[config.mk]
export PLATFORM = ihp-sg13g2
export DESIGN_NAME = dram_ctrl_flat
export DESIGN_NICKNAME = d
export VERILOG_FILES = /design/src/rtl/dram_ctrl_if.sv /design/src/rtl/dram_ctrl.sv /design/src/flat_wrapper.sv
export SDC_FILE = /design/constraint.sdc
export NUM_CORES = 1
export LEC_CHECK = 0
export ABC_AREA = 1
export BUFFER_PORTS_ARGS = -buffer_cell sg13g2_buf_2
export CORE_ASPECT_RATIO = 0.8
export CORE_UTILIZATION = 40
export CTS_CLUSTER_SIZE = 8
export DETAILED_ROUTE_END_ITERATION = 16
export GPL_ROUTABILITY_DRIVEN = 0
export PLACE_DENSITY_LB_ADDON = 0.25
export SETUP_SLACK_MARGIN = 0.05
export SYNTH_ARGS = -nofsm -noshare
export SYNTH_HDL_FRONTEND = slang
export SYNTH_SLANG_ARGS = --single-unit
[constraint.sdc]
create_clock -name clk -period 3.05 [get_ports clk]
set_clock_uncertainty 0.05 [all_clocks]
set_input_delay 0.61 -clock clk [delete_from_list [all_inputs] [get_ports clk]]
set_output_delay 0.61 -clock clk [all_outputs]
set_load 0.05 [all_outputs]
[src/rtl/dram_ctrl_if.sv]
// Command, response and data-RAM signal bundle for dram_ctrl.
// The master side is the command source plus the RAM; the slave side is the controller.
interface dram_ctrl_if;
    logic       cmd_valid;
    logic       cmd_ready;
    logic [1:0] cmd_op;
    logic [6:0] cmd_addr;
    logic [6:0] cmd_len;
    logic [7:0] cmd_data;
    logic       rsp_valid;
    logic [7:0] rsp_data;
    logic       rsp_err;
    logic       rsp_carry;
    logic [6:0] mem_address;
    logic       mem_we;
    logic       mem_re;
    logic [7:0] mem_din;
    logic [7:0] mem_dout;

    modport master (
        output cmd_valid, cmd_op, cmd_addr, cmd_len, cmd_data, mem_dout,
        input  cmd_ready, rsp_valid, rsp_data, rsp_err, rsp_carry,
               mem_address, mem_we, mem_re, mem_din
    );

    modport slave (
        input  cmd_valid, cmd_op, cmd_addr, cmd_len, cmd_data, mem_dout,
        output cmd_ready, rsp_valid, rsp_data, rsp_err, rsp_carry,
               mem_address, mem_we, mem_re, mem_din
    );
endinterface

[src/rtl/dram_ctrl.sv]
// Command-driven controller for a single-port data RAM with registered read data:
// READ, WRITE, INCR (read-modify-write +1) and bounded FILL.
module dram_ctrl #(
    parameter int DEPTH = 70
) (
    input  logic       clk,
    input  logic       reset_n,
    dram_ctrl_if.slave bus
);
    // state  | meaning
    // IDLE   | cmd_ready high, waiting for a command
    // RD     | READ: mem_re at the command address
    // RDCAP  | READ: mem_dout valid, captured into rsp_data
    // INC_RD | INCR: mem_re at the command address
    // INC_WR | INCR: write back mem_dout+1
    // WR     | WRITE: single write cycle
    // FILL   | FILL: one write per cycle, address stepping up
    // RSP    | one-cycle rsp_valid, then IDLE

    localparam logic [7:0] DEPTH_W   = 8'(DEPTH);
    localparam logic [6:0] LAST_ADDR = 7'(DEPTH - 1);

    typedef enum logic [2:0] {
        IDLE, RD, RDCAP, INC_RD, INC_WR, WR, FILL, RSP
    } state_t;

    state_t     state, state_nx;
    logic [6:0] addr_q, addr_nx;
    logic [6:0] cnt_q, cnt_nx;
    logic [7:0] din_q, din_nx;
    logic [7:0] rdata_q, rdata_nx;
    logic       err_q, err_nx;
    logic       carry_q, carry_nx;
    logic [7:0] inc_val;

    assign inc_val = bus.mem_dout + 8'd1;

    always_ff @(posedge clk or negedge reset_n) begin
        if (!reset_n) begin
            state   <= IDLE;
            addr_q  <= '0;
            cnt_q   <= '0;
            din_q   <= '0;
            rdata_q <= '0;
            err_q   <= 1'b0;
            carry_q <= 1'b0;
        end else begin
            state   <= state_nx;
            addr_q  <= addr_nx;
            cnt_q   <= cnt_nx;
            din_q   <= din_nx;
            rdata_q <= rdata_nx;
            err_q   <= err_nx;
            carry_q <= carry_nx;
        end
    end

    always_comb begin
        state_nx = state;
        addr_nx  = addr_q;
        cnt_nx   = cnt_q;
        din_nx   = din_q;
        rdata_nx = rdata_q;
        err_nx   = err_q;
        carry_nx = carry_q;
        case (state)
            IDLE: begin
                if (bus.cmd_valid) begin
                    if ({1'b0, bus.cmd_addr} >= DEPTH_W) begin
                        // out-of-range start: respond straight away, RAM untouched
                        state_nx = RSP;
                        rdata_nx = '0;
                        err_nx   = 1'b1;
                        carry_nx = 1'b0;
                    end else begin
                        addr_nx = bus.cmd_addr;
                        cnt_nx  = bus.cmd_len;
                        case (bus.cmd_op)
                            2'b00: state_nx = RD;
                            2'b01: begin
                                state_nx = WR;
                                din_nx   = bus.cmd_data;
                            end
                            2'b10: state_nx = INC_RD;
                            default: begin
                                state_nx = FILL;
                                din_nx   = bus.cmd_data;
                            end
                        endcase
                    end
                end
            end
            RD:     state_nx = RDCAP;
            RDCAP: begin
                state_nx = RSP;
                rdata_nx = bus.mem_dout;
                err_nx   = 1'b0;
                carry_nx = 1'b0;
            end
            INC_RD: state_nx = INC_WR;
            INC_WR: begin
                state_nx = RSP;
                din_nx   = inc_val;
                rdata_nx = inc_val;
                err_nx   = 1'b0;
                carry_nx = (bus.mem_dout == 8'hFF);
            end
            WR: begin
                state_nx = RSP;
                rdata_nx = '0;
                err_nx   = 1'b0;
                carry_nx = 1'b0;
            end
            FILL: begin
                if (cnt_q == 7'd0) begin
                    state_nx = RSP;
                    rdata_nx = '0;
                    err_nx   = 1'b0;
                    carry_nx = 1'b0;
                end else if (addr_q == LAST_ADDR) begin
                    // words still pending but the top of memory was just written
                    state_nx = RSP;
                    rdata_nx = '0;
                    err_nx   = 1'b1;
                    carry_nx = 1'b0;
                end else begin
                    addr_nx = addr_q + 7'd1;
                    cnt_nx  = cnt_q - 7'd1;
                end
            end
            RSP:     state_nx = IDLE;
            default: state_nx = IDLE;
        endcase
    end

    assign bus.cmd_ready   = (state == IDLE);
    assign bus.rsp_valid   = (state == RSP);
    assign bus.rsp_data    = rdata_q;
    assign bus.rsp_err     = err_q;
    assign bus.rsp_carry   = carry_q;
    assign bus.mem_address = addr_q;
    assign bus.mem_re      = (state == RD) || (state == INC_RD);
    assign bus.mem_we      = (state == WR) || (state == FILL) || (state == INC_WR);
    // the incremented word is only known once the RAM read data arrives in INC_WR
    assign bus.mem_din     = (state == INC_WR) ? inc_val : din_q;
endmodule

[src/flat_wrapper.sv]
// flat-port wrapper written by rule: the top's interface ports become plain ports
module dram_ctrl_flat 
#(
    parameter int DEPTH = 70
)
  (clk, reset_n, bus_cmd_valid, bus_cmd_op, bus_cmd_addr, bus_cmd_len, bus_cmd_data, bus_mem_dout, bus_cmd_ready, bus_rsp_valid, bus_rsp_data, bus_rsp_err, bus_rsp_carry, bus_mem_address, bus_mem_we, bus_mem_re, bus_mem_din);
  dram_ctrl_if bus_i ();
  input  logic clk;
  input  logic reset_n;
  input wire logic [$bits(bus_i.cmd_valid)-1:0] bus_cmd_valid;
  input wire logic [$bits(bus_i.cmd_op)-1:0] bus_cmd_op;
  input wire logic [$bits(bus_i.cmd_addr)-1:0] bus_cmd_addr;
  input wire logic [$bits(bus_i.cmd_len)-1:0] bus_cmd_len;
  input wire logic [$bits(bus_i.cmd_data)-1:0] bus_cmd_data;
  input wire logic [$bits(bus_i.mem_dout)-1:0] bus_mem_dout;
  output wire logic [$bits(bus_i.cmd_ready)-1:0] bus_cmd_ready;
  output wire logic [$bits(bus_i.rsp_valid)-1:0] bus_rsp_valid;
  output wire logic [$bits(bus_i.rsp_data)-1:0] bus_rsp_data;
  output wire logic [$bits(bus_i.rsp_err)-1:0] bus_rsp_err;
  output wire logic [$bits(bus_i.rsp_carry)-1:0] bus_rsp_carry;
  output wire logic [$bits(bus_i.mem_address)-1:0] bus_mem_address;
  output wire logic [$bits(bus_i.mem_we)-1:0] bus_mem_we;
  output wire logic [$bits(bus_i.mem_re)-1:0] bus_mem_re;
  output wire logic [$bits(bus_i.mem_din)-1:0] bus_mem_din;
  assign bus_i.cmd_valid = bus_cmd_valid;
  assign bus_i.cmd_op = bus_cmd_op;
  assign bus_i.cmd_addr = bus_cmd_addr;
  assign bus_i.cmd_len = bus_cmd_len;
  assign bus_i.cmd_data = bus_cmd_data;
  assign bus_i.mem_dout = bus_mem_dout;
  assign bus_cmd_ready = bus_i.cmd_ready;
  assign bus_rsp_valid = bus_i.rsp_valid;
  assign bus_rsp_data = bus_i.rsp_data;
  assign bus_rsp_err = bus_i.rsp_err;
  assign bus_rsp_carry = bus_i.rsp_carry;
  assign bus_mem_address = bus_i.mem_address;
  assign bus_mem_we = bus_i.mem_we;
  assign bus_mem_re = bus_i.mem_re;
  assign bus_mem_din = bus_i.mem_din;
  dram_ctrl #(.DEPTH(DEPTH)) u_core (.clk(clk), .reset_n(reset_n), .bus(bus_i));
endmodule
# --- After elaboration in Yosys (flattened, before gate mapping) ---
# Cells that the tools add are included.
totals:
  regBits: 35
  out_inout_bits: 29
  wordCells: 85
op_classes:
  add_sub_neg: 3
  magnitude_cmp: 1
  eq_ne: 18
  mux: 36
  reduce_logical: 20
ops:
  columns: ["cell", "n"]
  rows:
  - ["$mux W8", 8]
  - ["$mux W7", 8]
  - ["$pmux W8 S5", 1]
  - ["$pmux W7 S2", 2]
  - ["$pmux W3 S6", 1]
  - ["$pmux W8 S2", 1]
  - ["$reduce_and A4 Y1", 4]
  - ["$eq A3 B3 Y1 const B", 4]
  - ["$mux W3", 4]
  - ["$ne A2 B2 Y1 const B", 5]
  - ["$pmux W3 S3", 1]
  - ["$add A8 B1 Y8 const B", 1]
  - ["$eq A8 B8 Y1 const B", 1]
  - ["$mux W1", 8]
  - ["$add A7 B1 Y7 const B", 1]
  - ["$eq A7 B7 Y1 const B", 1]
  - ["$ge A7 B7 Y1 const B", 1]
  - ["$logic_not A7 Y1", 1]
  - ["$sub A7 B1 Y7 const B", 1]
  - ["$eq A3 B2 Y1 const B", 2]
  - ["$reduce_and A5 Y1", 1]
  - ["$reduce_bool A5 Y1", 1]
  - ["$pmux W1 S4", 1]
  - ["$reduce_bool A2 Y1", 2]
  - ["other kinds (14)", 17]

# --- Depth between registers and ports, before layout ---
# Gate-level depths: netlist of the first run.
logic_depth:
  ltp_word: 6
  ltp_mapped: 12
  mapped_depth_nobuf: 11

# --- Worst setup path after synthesis of the first run ---
# No wires, ideal clock.
synth_timing:
  path_type: "input port to output port"
  from: "input port bus_mem_dout[2]"
  to: "output port bus_mem_din[7]"
  arrival_time_ns: 1.421
  slack_ns: 0.969
  path_stages: 8
  path_buffers: 0
  cell_sequence: "nand3_1 > nor2b_1 > nand2_1 > nor2_1 > nand2_1 > nand2_1 > nand3_1 > o21ai_1"
synth_via:
  elab_chain_len: 2
synth_rtl:
  columns: ["item", "line", "text"]
  rows:
  - ["start: declaration", "flat_wrapper.sv:15", "input wire logic [$bits(bus_i.mem_dout)-1:0] bus_mem_dout;"]
  - ["$add A8 B1 Y8", "dram_ctrl.sv:36", "assign inc_val = bus.mem_dout + 8'd1;"]
  - ["$mux W8", "dram_ctrl.sv:145", "assign bus.mem_din = (state == INC_WR) ? inc_val : din_q;"]
  - ["end: declaration", "flat_wrapper.sv:24", "output wire logic [$bits(bus_i.mem_din)-1:0] bus_mem_din;"]
# Every way passes these cells.

# --- Final worst setup path of the first run ---
layout_timing:
  from: "input port bus_mem_dout[0]"
  to: "output port bus_mem_din[7]"
# The elaborated chain is that of the path after synthesis.

==> PnR_summary.wiki, run 1 <==
{| class="wikitable"
! Metric !! Value
|-
| Final period util || between 70% and 80%
|-
| H-Tree Depth || 3
|-
| Number of hold-repair buffers added at the cts stage || 0
|-
| Critical Path Fanout Max || 5
|-
| Min-Delay Path Class || flop to flop
|-
| DR iter-0 viols || between 100 and 150
|-
| Vias per Instance || 5.504
|-
| Slew at the pin closest to its max-slew limit || 538.8 ps
|-
| Layout overhead on the synthesized area || 18.84%
|-
| Initial antenna violation count || 0
|-
| Outcome || finished clean
|-
| Core region area || 0.009723 mm²
|-
| Kind of capture point of the worst setup path || primary output
|-
| Pins over their fanout limit || 0
|-
| Mean post-synth cell area || roughly 13 µm²
|-
| Highest ir drop seen on vdd || 5.881 mV
|-
| Maximum count of clock buffers along a single path || 2
|-
| Buffers on Ports || 63
|-
| Hpwl dp || between 6000 and 7000 µm
|-
| Share of layout cells above drive strength 1 || 29.72%
|-
| Power per unit of standard cell area || approximately 490 mW/mm²
|-
| Global-route wire length before repair || about 13000 µm
|-
| Netlist area before placement || around 0.0040 mm²
|-
| Crit path kind || input port to primary output
|-
| Clock tree root buffer cell || sg13g2_buf_4
|-
| Cells after synthesis || 300
|-
| Final routed DRC violation total || 0
|-
| Unrepaired setup endpoints after global routing || no
|-
| Inserted Clock Buffers || 9
|-
| Starting density of the core || a little over 40%
|-
| Metal4 wire length || approximately 130 µm
|-
| Top layer used by detailed routing || Metal5
|-
| Number of storage elements in the synthesis netlist || 35
|-
| Clock network latency to the later pin of the worst-skew pair || between 200 and 250 ps
|-
| Worst hold start || u_core.bus.rsp_data[3]
|-
| Total number of yosys warnings || 1
|-
| CTS Sinks || 35
|-
| Leak Pwr || 323.0 nW
|-
| Minimum clock period || between 2000 and 2500 ps
|-
| Final setup violation count || 0
|-
| Number of hold violations in the final report || 0
|-
| Die Outline Area || approximately 0.018 mm²
|-
| Postcts setup bufs || 0
|-
| Pin count of the biggest net entering global routing || 9
|-
| WL final || between 8000 and 9000 µm
|-
| Data arrival time of the worst path || around 1700 ps
|-
| Horizontal die dimension || roughly 150 µm
|-
| Detailed-route wire length per cell || between 20 and 25 µm
|-
| Relative max-transition margin || between 70% and 80%
|-
| Final instance count without filler cells || approximately 390
|-
| Mapped Nets || about 340
|-
| Sequential share of the synthesized area || 42.40%
|-
| Final-stage net count || 419
|-
| Y dimension of the die || approximately 120 µm
|-
| Grt total ovfl || 0
|-
| Taps Inserted || 0
|-
| Number of unique standard cell types used by synthesis || 26
|-
| CTS clock-pin slew for the worst setup and hold paths || roughly 40 ps
|-
| Routed via count || 2130
|-
| Count of maximum capacitance violations || 0
|-
| CP Data Required Time || between 2000 and 2500 ps
|-
| Ant diodes || 0
|-
| Antenna Nets Post-Route || 0
|-
| CP Launch Point || bus_mem_dout[0]
|-
| Post-cts repair resize count || 0
|-
| Total routing usage reported by global routing || 6.544%
|-
| Wire length on Metal2 || roughly 4500 µm
|-
| Via count of the first global-routing pass || between 2000 and 2500
|-
| Path depth of the worst reg2reg path || 11
|-
| Critical register-to-register path startpoint || u_core.cnt_q[0]
|-
| Post-route worst setup slack || 737.5 ps
|-
| Category of the worst setup path launch point || input port
|-
| TritonCTS clock tree || built
|-
| Length of the first detailed-routing pass in iterations || 4
|-
| Number of fill cells || ~620
|-
| Total number of placement rows || 23
|-
| Number of cells traversed by the worst hold path || 2
|-
| Total Metal3 wirelength after detailed routing || ~3900 µm
|-
| Achievable Freq || ~430 MHz
|-
| Post-placement cell count || between 300 and 400
|-
| Minimum setup slack after placement || roughly 760 ps
|-
| Max-slew violation count || 0
|-
| Setup Total Neg Slack || 0 ps
|-
| Number of top-level design ports || 64
|}
==> logic make-up after synthesis <==
family          after synthesis  share of synthesized area (%)
buf+inv                      40                          6.819
flops                        35                          42.40
xor+xnor                      5                          1.795
simple gates                163                          35.35
compound gates               57                          13.64
==> final cells by class <==
cell class	count	area, µm²	share of cell area [%]
multi-input cells	225	2054	42.73
clock inverters	5	27.22	0.5663
clock buffers	9	130.6	2.718
inverters	32	177.8	3.700
repair buffers	81	702.2	14.61
flip-flops and latches	35	1715	35.67
==> synth_stat cells <==
master | n | area share [%]
sg13g2_buf_8 | 1 | 0.58
sg13g2_xnor2_1 | 4 | 1.4
sg13g2_inv_1 | 30 | 4.0
sg13g2_xor2_1 | 1 | 0.36
sg13g2_o21ai_1 | 16 | 3.6
sg13g2_and2_1 | 3 | 0.67
sg13g2_nand2_2 | 35 | 9.4
sg13g2_a22oi_1 | 1 | 0.27
sg13g2_nor3_1 | 7 | 1.6
sg13g2_nand2b_1 | 4 | 0.90
sg13g2_dfrbpq_1 | 35 | 42
sg13g2_inv_2 | 2 | 0.36
sg13g2_buf_2 | 1 | 0.22
sg13g2_a21oi_1 | 31 | 7.0
sg13g2_or2_1 | 1 | 0.22
sg13g2_nand3_1 | 27 | 6.1
sg13g2_nand3b_1 | 1 | 0.31
sg13g2_nand2_1 | 47 | 8.4
sg13g2_nor2b_2 | 1 | 0.31
sg13g2_a21o_1 | 9 | 2.8
sg13g2_nor2_2 | 5 | 1.3
sg13g2_nor2b_1 | 4 | 0.90
sg13g2_buf_4 | 3 | 1.1
sg13g2_nand4_1 | 2 | 0.54
sg13g2_nor2_1 | 26 | 4.7
sg13g2_buf_1 | 3 | 0.54
==> power by group <==
group | internal, mW | total, mW | switching (mW)
Sequential | 0.899 | 1.00 | 0.103
Combinational | 0.368 | 1.11 | 0.740
Clock | 0.113 | 0.229 | 0.116
==> per-stage QoR <==
stage | instance area [µm²] | hold WS, ps | total power, mW | util (%)
6_report | 4806 | 236.7 | 2.338 | 49.43
5_1_grt | 4806 | 255.9 | 2.497 | 49.43
4_1_cts | 4806 | 240.6 | 2.355 | 49.43
3_5_place_dp | 4648 | 228.7 | 2.121 | 47.81
3_3_place_gp | 4648 | 225.4 | 2.106 | 47.81
2_1_floorplan | 4044 | 218.8 | 1.846 | -
==> critical path, cell delays in order <==
cell and delay (ps):
sg13g2_buf_2 80, sg13g2_nand3_1 100, sg13g2_nor2b_1 140, sg13g2_nand2_1 130
sg13g2_nor2_1 110, sg13g2_nand2_1 90, sg13g2_nand2_1 40, sg13g2_nand3_1 120
sg13g2_o21ai_1 70, sg13g2_buf_2 170
==> sequential cells by signal, indices dropped and copies added (netlist names) <==
register,count
u_core.bus.mem_address,7
u_core.bus.rsp_carry,1
u_core.bus.rsp_data,8
u_core.bus.rsp_err,1
u_core.cnt_q,7
u_core.din_q,8
u_core.state,3
==> routing by layer <==
metal,GRT usage (%),vias to the layer above
Metal5,0,-
Metal4,0.1004,3
Metal3,10.88,36
Metal2,15.76,923
Metal1,-,1168
==> placed cells by master (no fill, tap or decap), types with 5 or more instances in the layout <==
cell,netlist,routed
sg13g2_buf_2,1,63
sg13g2_nand2_1,47,47
sg13g2_inv_1,30,35
sg13g2_nand2_2,35,35
sg13g2_dfrbpq_1,35,35
sg13g2_a21oi_1,31,31
sg13g2_nand3_1,27,27
sg13g2_nor2_1,26,26
sg13g2_buf_1,3,18
sg13g2_o21ai_1,16,16
sg13g2_a21o_1,9,9
sg13g2_buf_4,3,9
sg13g2_nor3_1,7,7
sg13g2_nor2_2,5,5
==> path summary, 6_finish.rpt <==
check                                          to  slack (ps)
min                        u_core.bus.rsp_data[3]         240
min reg2reg                u_core.bus.rsp_data[3]         240
max in group asynchronous         u_core.state[0]        1690
max                                bus_mem_din[7]         740
min in group asynchronous         u_core.cnt_q[2]         530
max reg2reg                       u_core.cnt_q[0]        1240
(Power assumes the default switching activity.)
==> inputs of run 2 (changes only) <==
==> constraint.sdc (replaced) <==
create_clock -name clk -period 2.25 [get_ports clk]
set_clock_uncertainty 0.05 [all_clocks]
set_input_delay 0.45 -clock clk [delete_from_list [all_inputs] [get_ports clk]]
set_output_delay 0.45 -clock clk [all_outputs]
set_load 0.05 [all_outputs]
==> PnR_summary.wiki, run 2 (synthesis results as in run 1) <==
{| class="wikitable"
! Metric !! Value
|-
| Leak Pwr || 326.3 nW (+1.0%)
|-
| Core region area || 0.009723 mm² (unchanged)
|-
| Detailed-route wire length per cell || 21.98 µm (about the same)
|-
| Share of layout cells above drive strength 1 || 29.64% (-0.077 points)
|-
| Wire length on Metal2 || 4495 µm (about the same)
|-
| Switching Fraction || 40.98% (about the same)
|-
| Post-cts repair resize count || 0 (unchanged)
|-
| Number of top-level design ports || 64 (unchanged)
|-
| Data arrival time of the worst path || 1530 ps (-120 ps)
|-
| Final instance count without filler cells || 388 (+0.26%)
|-
| Final routed DRC violation total || 0 (unchanged)
|-
| Buffers on Ports || 63 (unchanged)
|-
| Minimum clock period || about 2000 ps
|-
| H-Tree Depth || 3 (unchanged)
|-
| Number of hold-repair buffers added at the cts stage || 0 (unchanged)
|-
| Initial antenna violation count || 0 (unchanged)
|-
| Die Outline Area || 0.01842 mm² (unchanged)
|-
| Max-slew violation count || 0 (unchanged)
|-
| Highest ir drop seen on vdd || 6.085 mV (+3.5%)
|-
| Setup Total Neg Slack || 0 ps (unchanged)
|-
| Relative max-transition margin || 78.04% (-0.47 points)
|-
| Clock network latency to the later pin of the worst-skew pair || 230 ps (about the same)
|-
| Total routing usage reported by global routing || 6.517% (-0.027 points)
|-
| Ant diodes || 0 (unchanged)
|-
| Taps Inserted || 0 (unchanged)
|-
| Final-stage net count || 420 (+0.24%)
|-
| Final period util || between 90% and 100%
|-
| Worst stage delay on the critical path || 210 ps (+40 ps)
|-
| Slew at the pin closest to its max-slew limit || 550.5 ps (+11.69 ps)
|-
| Hpwl dp || 6889 µm (+1.1%)
|-
| Cells along the critical path || inv_1, nand2_2, nor2_2, inv_1, buf_1, buf_1, a21o_1, buf_2
|-
| Postcts setup bufs || 0 (unchanged)
|-
| Min-Delay Path Class || flop to flop
|-
| Routed via count || 2136 (+0.28%)
|-
| Via count of the first global-routing pass || 2167 (-2.0%)
|-
| Antenna Nets Post-Route || 0 (unchanged)
|-
| Outcome || finished clean
|-
| WL final || 8529 µm (+0.31%)
|-
| Kind of capture point of the worst setup path || primary output
|-
| Pins over their fanout limit || 0 (unchanged)
|-
| CTS Sinks || 35 (unchanged)
|-
| Vias per Instance || 5.505 (about the same)
|-
| Maximum count of clock buffers along a single path || 2 (unchanged)
|-
| Final setup violation count || 0 (unchanged)
|-
| Achievable Freq || ~500 MHz
|-
| Minimum setup slack after placement || 275.0 ps (-480.4 ps)
|-
| Starting density of the core || 41.59% (unchanged)
|-
| Pin count of the biggest net entering global routing || 9 (unchanged)
|-
| Commonest non-fill, non-tap cells in the layout || sg13g2_buf_2 (63), sg13g2_nand2_1 (47), sg13g2_inv_1 (35), sg13g2_nand2_2 (35), sg13g2_dfrbpq_1 (35)
|-
| Critical Path Fanout Max || 8 (+3)
|-
| Clock tree root buffer cell || sg13g2_buf_4
|-
| Most common library cell in the layout ignoring fill and taps || sg13g2_buf_2
|-
| Sequential share of power || 42.8% (about the same)
|-
| Metal4 wire length || 132 µm (-0.75%)
|-
| Number of hold violations in the final report || 0 (unchanged)
|-
| Cell-internal power || 1.870 mW (+36%)
|-
| Total Metal3 wirelength after detailed routing || 3877 µm (+0.49%)
|-
| Power per unit of standard cell area || 658.4 mW/mm² (+35%)
|-
| Count of maximum capacitance violations || 0 (unchanged)
|-
| Crit path kind || flop to primary output
|-
| CP Data Required Time || 1750 ps (-640 ps)
|-
| Horizontal die dimension || 147.4 µm (unchanged)
|-
| Combinational cell fraction of total power || 47.3% (about the same)
|-
| Utilization after layout || 49.51% (+0.075 points)
|-
| Unrepaired setup endpoints after global routing || no
|-
| Layout overhead on the synthesized area || 19.02%
|-
| Inserted Clock Buffers || 9 (unchanged)
|-
| DR iter-0 viols || 155 (+24%)
|-
| Global-route wire length before repair || 13410 µm (-0.48%)
|-
| TritonCTS clock tree || built
|-
| Highest-delay cell along the critical path || sg13g2_dfrbpq_1
|-
| Switching component of the power || 1.299 mW (+35%)
|-
| Category of the worst setup path launch point || flop
|-
| Clk pwr share || 9.9% (about the same)
|-
| Hold Slack || 237.7 ps (+0.9660 ps)
|-
| Length of the first detailed-routing pass in iterations || 4 (unchanged)
|-
| Grt total ovfl || 0 (unchanged)
|-
| Total number of placement rows || 23 (unchanged)
|-
| CTS clock-pin slew for the worst setup and hold paths || 50 ps (about the same)
|-
| Post-placement cell count || 374 (+0.27%)
|-
| Y dimension of the die || 124.9 µm (unchanged)
|-
| Post-route worst setup slack || 220.7 ps (-516.9 ps)
|}
run 2: cell types whose count changed in the layout (fill, tap and decap cells not counted):
| cell | previous run | this run |
|---|---|---|
| sg13g2_buf_1 | 18 | 19 |
run 2: layer usage:
layer	track usage (%)	up-vias	share of wire (%)
Metal2	15.91	935	53
Metal1	-	1171	-
Metal3	10.75	28	45
Metal5	0	-	0.27
Metal4	0	2	1.5
run 2: final timing paths:
check                                         end  cells past startpoint  slack [ps]              startpoint
max reg2reg                       u_core.cnt_q[0]                     10         580         u_core.cnt_q[0]
min reg2reg                u_core.bus.rsp_data[0]                      2         240  u_core.bus.rsp_data[0]
min in group asynchronous         u_core.cnt_q[2]                      1         370                 reset_n
min                        u_core.bus.rsp_data[0]                      2         240  u_core.bus.rsp_data[0]
max in group asynchronous      u_core.bus.rsp_err                      3        1230                 reset_n
max                                bus_mem_din[6]                      8         220         u_core.state[1]
run 2: critical path, delay by kind of cell, from the launching register on:
kind,cells,cell delay (ps)
flops,1,210
compound gates,1,140
simple gates,2,250
buf+inv,5,700
run 2: stage by stage:
step / instance area (µm²) / total power, mW
after floorplan: 4044 / 2.502
after global placement: 4656 / 2.852
after detailed placement: 4656 / 2.873
after CTS: 4814 / 3.193
after global routing: 4814 / 3.380
final: 4814 / 3.169
run 2: final cells by class:
class | count | area [µm²]
clock buffers | 9 | 130.6
clock inverters | 5 | 27.22
fillers | 599 | 4910
inverters | 32 | 177.8
multi-input cells | 225 | 2054
flip-flops and latches | 35 | 1715
repair buffers | 82 | 709.4
run 2: power groups by stage:
stage | registers (mW) | clock network [mW] | logic, mW
floorplan | 1.50 | 0 | 0.998
global placement | 1.36 | 0 | 1.49
detailed placement | 1.37 | 0 | 1.50
CTS | 1.36 | 0.323 | 1.51
global route | 1.38 | 0.352 | 1.65
finish | 1.36 | 0.315 | 1.50
==> inputs of run 3 (changes only) <==
==> constraint.sdc (replaced) <==
create_clock -name clk -period 2.25 [get_ports clk]
set_clock_uncertainty 0.05 [all_clocks]
set_input_delay 0.1125 -clock clk [delete_from_list [all_inputs] [get_ports clk]]
set_output_delay 0.1125 -clock clk [all_outputs]
set_load 0.05 [all_outputs]
==> PnR_summary.wiki, run 3 (synthesis results as in run 1) <==
{| class="wikitable"
! Metric !! Value
|-
| Number of cells traversed by the worst hold path || 3 (+1)
|-
| Y dimension of the die || 124.9 µm (unchanged)
|-
| Routed via count || 2161 (+1.2%)
|-
| H-Tree Depth || 3 (unchanged)
|-
| Post-placement cell count || 370 (-1.1%)
|-
| Clock tree root buffer cell || sg13g2_buf_4
|-
| Minimum setup slack after placement || 540.7 ps (+265.7 ps)
|-
| Slew at the pin closest to its max-slew limit || 501.5 ps (-49.05 ps)
|-
| Kind of capture point of the worst setup path || flop
|-
| Critical Path Fanout Max || 8 (unchanged)
|-
| Achievable Freq || 583.0 MHz (+18%)
|-
| DR iter-0 viols || 113 (-27%)
|-
| CP Data Required Time || 2310 ps (+560 ps)
|-
| Buffers on Ports || 63 (unchanged)
|-
| Multi-input gate area || 0.002054 mm² (unchanged)
|-
| Share of layout cells above drive strength 1 || 29.95% (+0.31 points)
|-
| Leak Pwr || 327.0 nW (+0.23%)
|-
| Unrepaired setup endpoints after global routing || no
|-
| Hpwl dp || 6913 µm (+0.35%)
|-
| Reg area || 0.001715 mm² (unchanged)
|-
| Relative max-transition margin || 80.00% (+2.0 points)
|-
| Setup Total Neg Slack || 0 ps (unchanged)
|-
| Most common library cell in the layout ignoring fill and taps || sg13g2_buf_2
|-
| Number of top-level design ports || 64 (unchanged)
|-
| Crit path kind || flop to flop
|-
| Horizontal die dimension || 147.4 µm (unchanged)
|-
| Via count of the first global-routing pass || 2252 (+3.9%)
|-
| Outcome || finished clean
|-
| Category of the worst setup path launch point || flop
|-
| Post-cts repair resize count || 0 (unchanged)
|-
| Global-route wire length before repair || 13260 µm (-1.2%)
|-
| Starting density of the core || 41.59% (unchanged)
|-
| Inserted Clock Buffers || 9 (unchanged)
|-
| Commonest non-fill, non-tap cells in the layout || sg13g2_buf_2 (63), sg13g2_nand2_1 (47), sg13g2_inv_1 (35), sg13g2_nand2_2 (35), sg13g2_dfrbpq_1 (35)
|-
| Final instance count without filler cells || 384 (-1.0%)
|-
| CTS clock-pin slew for the worst setup and hold paths || 40 ps (about the same)
|-
| Cell family with most CP delay || simple AND/OR/NAND/NOR gates
|-
| Grt total ovfl || 0 (unchanged)
|-
| Max-slew violation count || 0 (unchanged)
|-
| Maximum count of clock buffers along a single path || 2 (unchanged)
|-
| Ant diodes || 0 (unchanged)
|-
| Min-Delay Path Class || input port to flop
|-
| Post-place instance area || 0.004627 mm² (-0.62%)
|-
| TritonCTS clock tree || built
|-
| Final period util || 76.23% (-14 points)
|-
| Length of the first detailed-routing pass in iterations || 4 (unchanged)
|-
| Minimum setup slack among reg-to-reg paths || 530 ps (-50 ps)
|-
| Clock network latency to the later pin of the worst-skew pair || 230 ps (about the same)
|-
| Cells along the critical path || nor2_2, nand3_1, nor2b_2, nand3_1, nand3_1, nand3_1, buf_1, nand2_2, nand2_2
|-
| Initial antenna violation count || 0 (unchanged)
|-
| Pin count of the biggest net entering global routing || 9 (unchanged)
|-
| Antenna Nets Post-Route || 0 (unchanged)
|-
| Total routing usage reported by global routing || 6.413% (-0.10 points)
|-
| Core region area || 0.009723 mm² (unchanged)
|-
| Highest-delay cell along the critical path || sg13g2_nand3_1
|-
| Count of maximum capacitance violations || 0 (unchanged)
|-
| Area of all placed cells without fillers || 0.004785 mm² (-0.60%)
|-
| WL final || 8435 µm (-1.1%)
|-
| Highest ir drop seen on vdd || 6.694 mV (+10%)
|-
| Final routed DRC violation total || 0 (unchanged)
|-
| Vias per Instance || 5.628 (+2.2%)
|-
| Detailed-route wire length per cell || 21.97 µm (about the same)
|-
| Data arrival time of the worst path || 1780 ps (+250 ps)
|-
| Post-route worst setup slack || 534.8 ps (+314.1 ps)
|-
| CTS Sinks || 35 (unchanged)
|-
| Minimum clock period || 1715 ps (-314.1 ps)
|-
| Number of fill cells || 614 (+2.5%)
|-
| Worst Path Buf+Inv || 1 (-4)
|-
| Die Outline Area || 0.01842 mm² (unchanged)
|-
| Levels on crit path || 9 (+1)
|-
| CP dominant cell by count || sg13g2_nand3_1
|-
| Worst stage delay on the critical path || 370 ps (+160 ps)
|-
| Number of hold violations in the final report || 0 (unchanged)
|-
| Pins over their fanout limit || 0 (unchanged)
|-
| Utilization after layout || 49.21% (-0.30 points)
|-
| Final-stage net count || 416 (-0.95%)
|-
| Number of hold-repair buffers added at the cts stage || 0 (unchanged)
|-
| Final setup violation count || 0 (unchanged)
|-
| Layout overhead on the synthesized area || 18.30%
|-
| Postcts setup bufs || 0 (unchanged)
|-
| Taps Inserted || 0 (unchanged)
|-
| Total number of placement rows || 23 (unchanged)
|-
| Power per unit of standard cell area || 660.7 mW/mm² (+0.36%)
|-
| Path depth of the worst reg2reg path || 9 (-1)
|}
[run 3: cell types whose count changed in the layout (fill, tap and decap cells not counted)]
cell,delta
sg13g2_buf_1,-4
[run 3: report_power, final]
part | switching [mW] | total (mW) | internal (mW)
clock | 0.153 | 0.306 | 0.153
sequential | 0.138 | 1.36 | 1.22
combinational | 1.00 | 1.50 | 0.494
total | 1.30 | 3.16 | 1.87
[run 3: layer usage]
layer / GRT usage [%] / up-vias / routed length, µm
Metal1: - / 1164 / -
Metal2: 14.81 / 976 / 4331
Metal3: 11.15 / 21 / 4018
Metal4: 0.1004 / 0 / 84
Metal5: 0 / - / 0
[run 3: per-stage QoR]
stage	power (mW)	hold WS (ps)
after floorplan	2.502	159.5
after global placement	2.850	228.4
after detailed placement	2.872	229.9
after CTS	3.183	33.99
after global routing	3.372	29.70
final	3.161	39.05
[run 3: final cells by class]
type / instances / share of cell area, %
Multi-Input combinational cell: 225 / 42.93
Sequential cell: 35 / 35.84
Timing Repair Buffer: 78 / 14.22
Inverter: 32 / 3.716
Clock buffer: 9 / 2.730
Clock inverter: 5 / 0.5688
[run 3: worst paths after layout]
check	startpoint	to
max in group asynchronous	reset_n	u_core.bus.rsp_data[3]
min in group asynchronous	reset_n	u_core.cnt_q[0]
worst max-delay path	u_core.cnt_q[0]	u_core.bus.rsp_data[7]
worst max register to register	u_core.cnt_q[0]	u_core.bus.rsp_data[7]
worst min-delay path	bus_cmd_data[4]	u_core.din_q[4]
worst min register to register	u_core.bus.rsp_data[4]	u_core.bus.rsp_data[4]
[run 3: worst reg2reg max path, stage delays in order (launching register included)]
cell and delay, ps:
sg13g2_dfrbpq_1 220, sg13g2_nor2_2 90, sg13g2_nand3_1 150, sg13g2_nor2b_2 110
sg13g2_nand3_1 150, sg13g2_nand3_1 160, sg13g2_nand3_1 370, sg13g2_buf_1 210
sg13g2_nand2_2 50, sg13g2_nand2_2 40
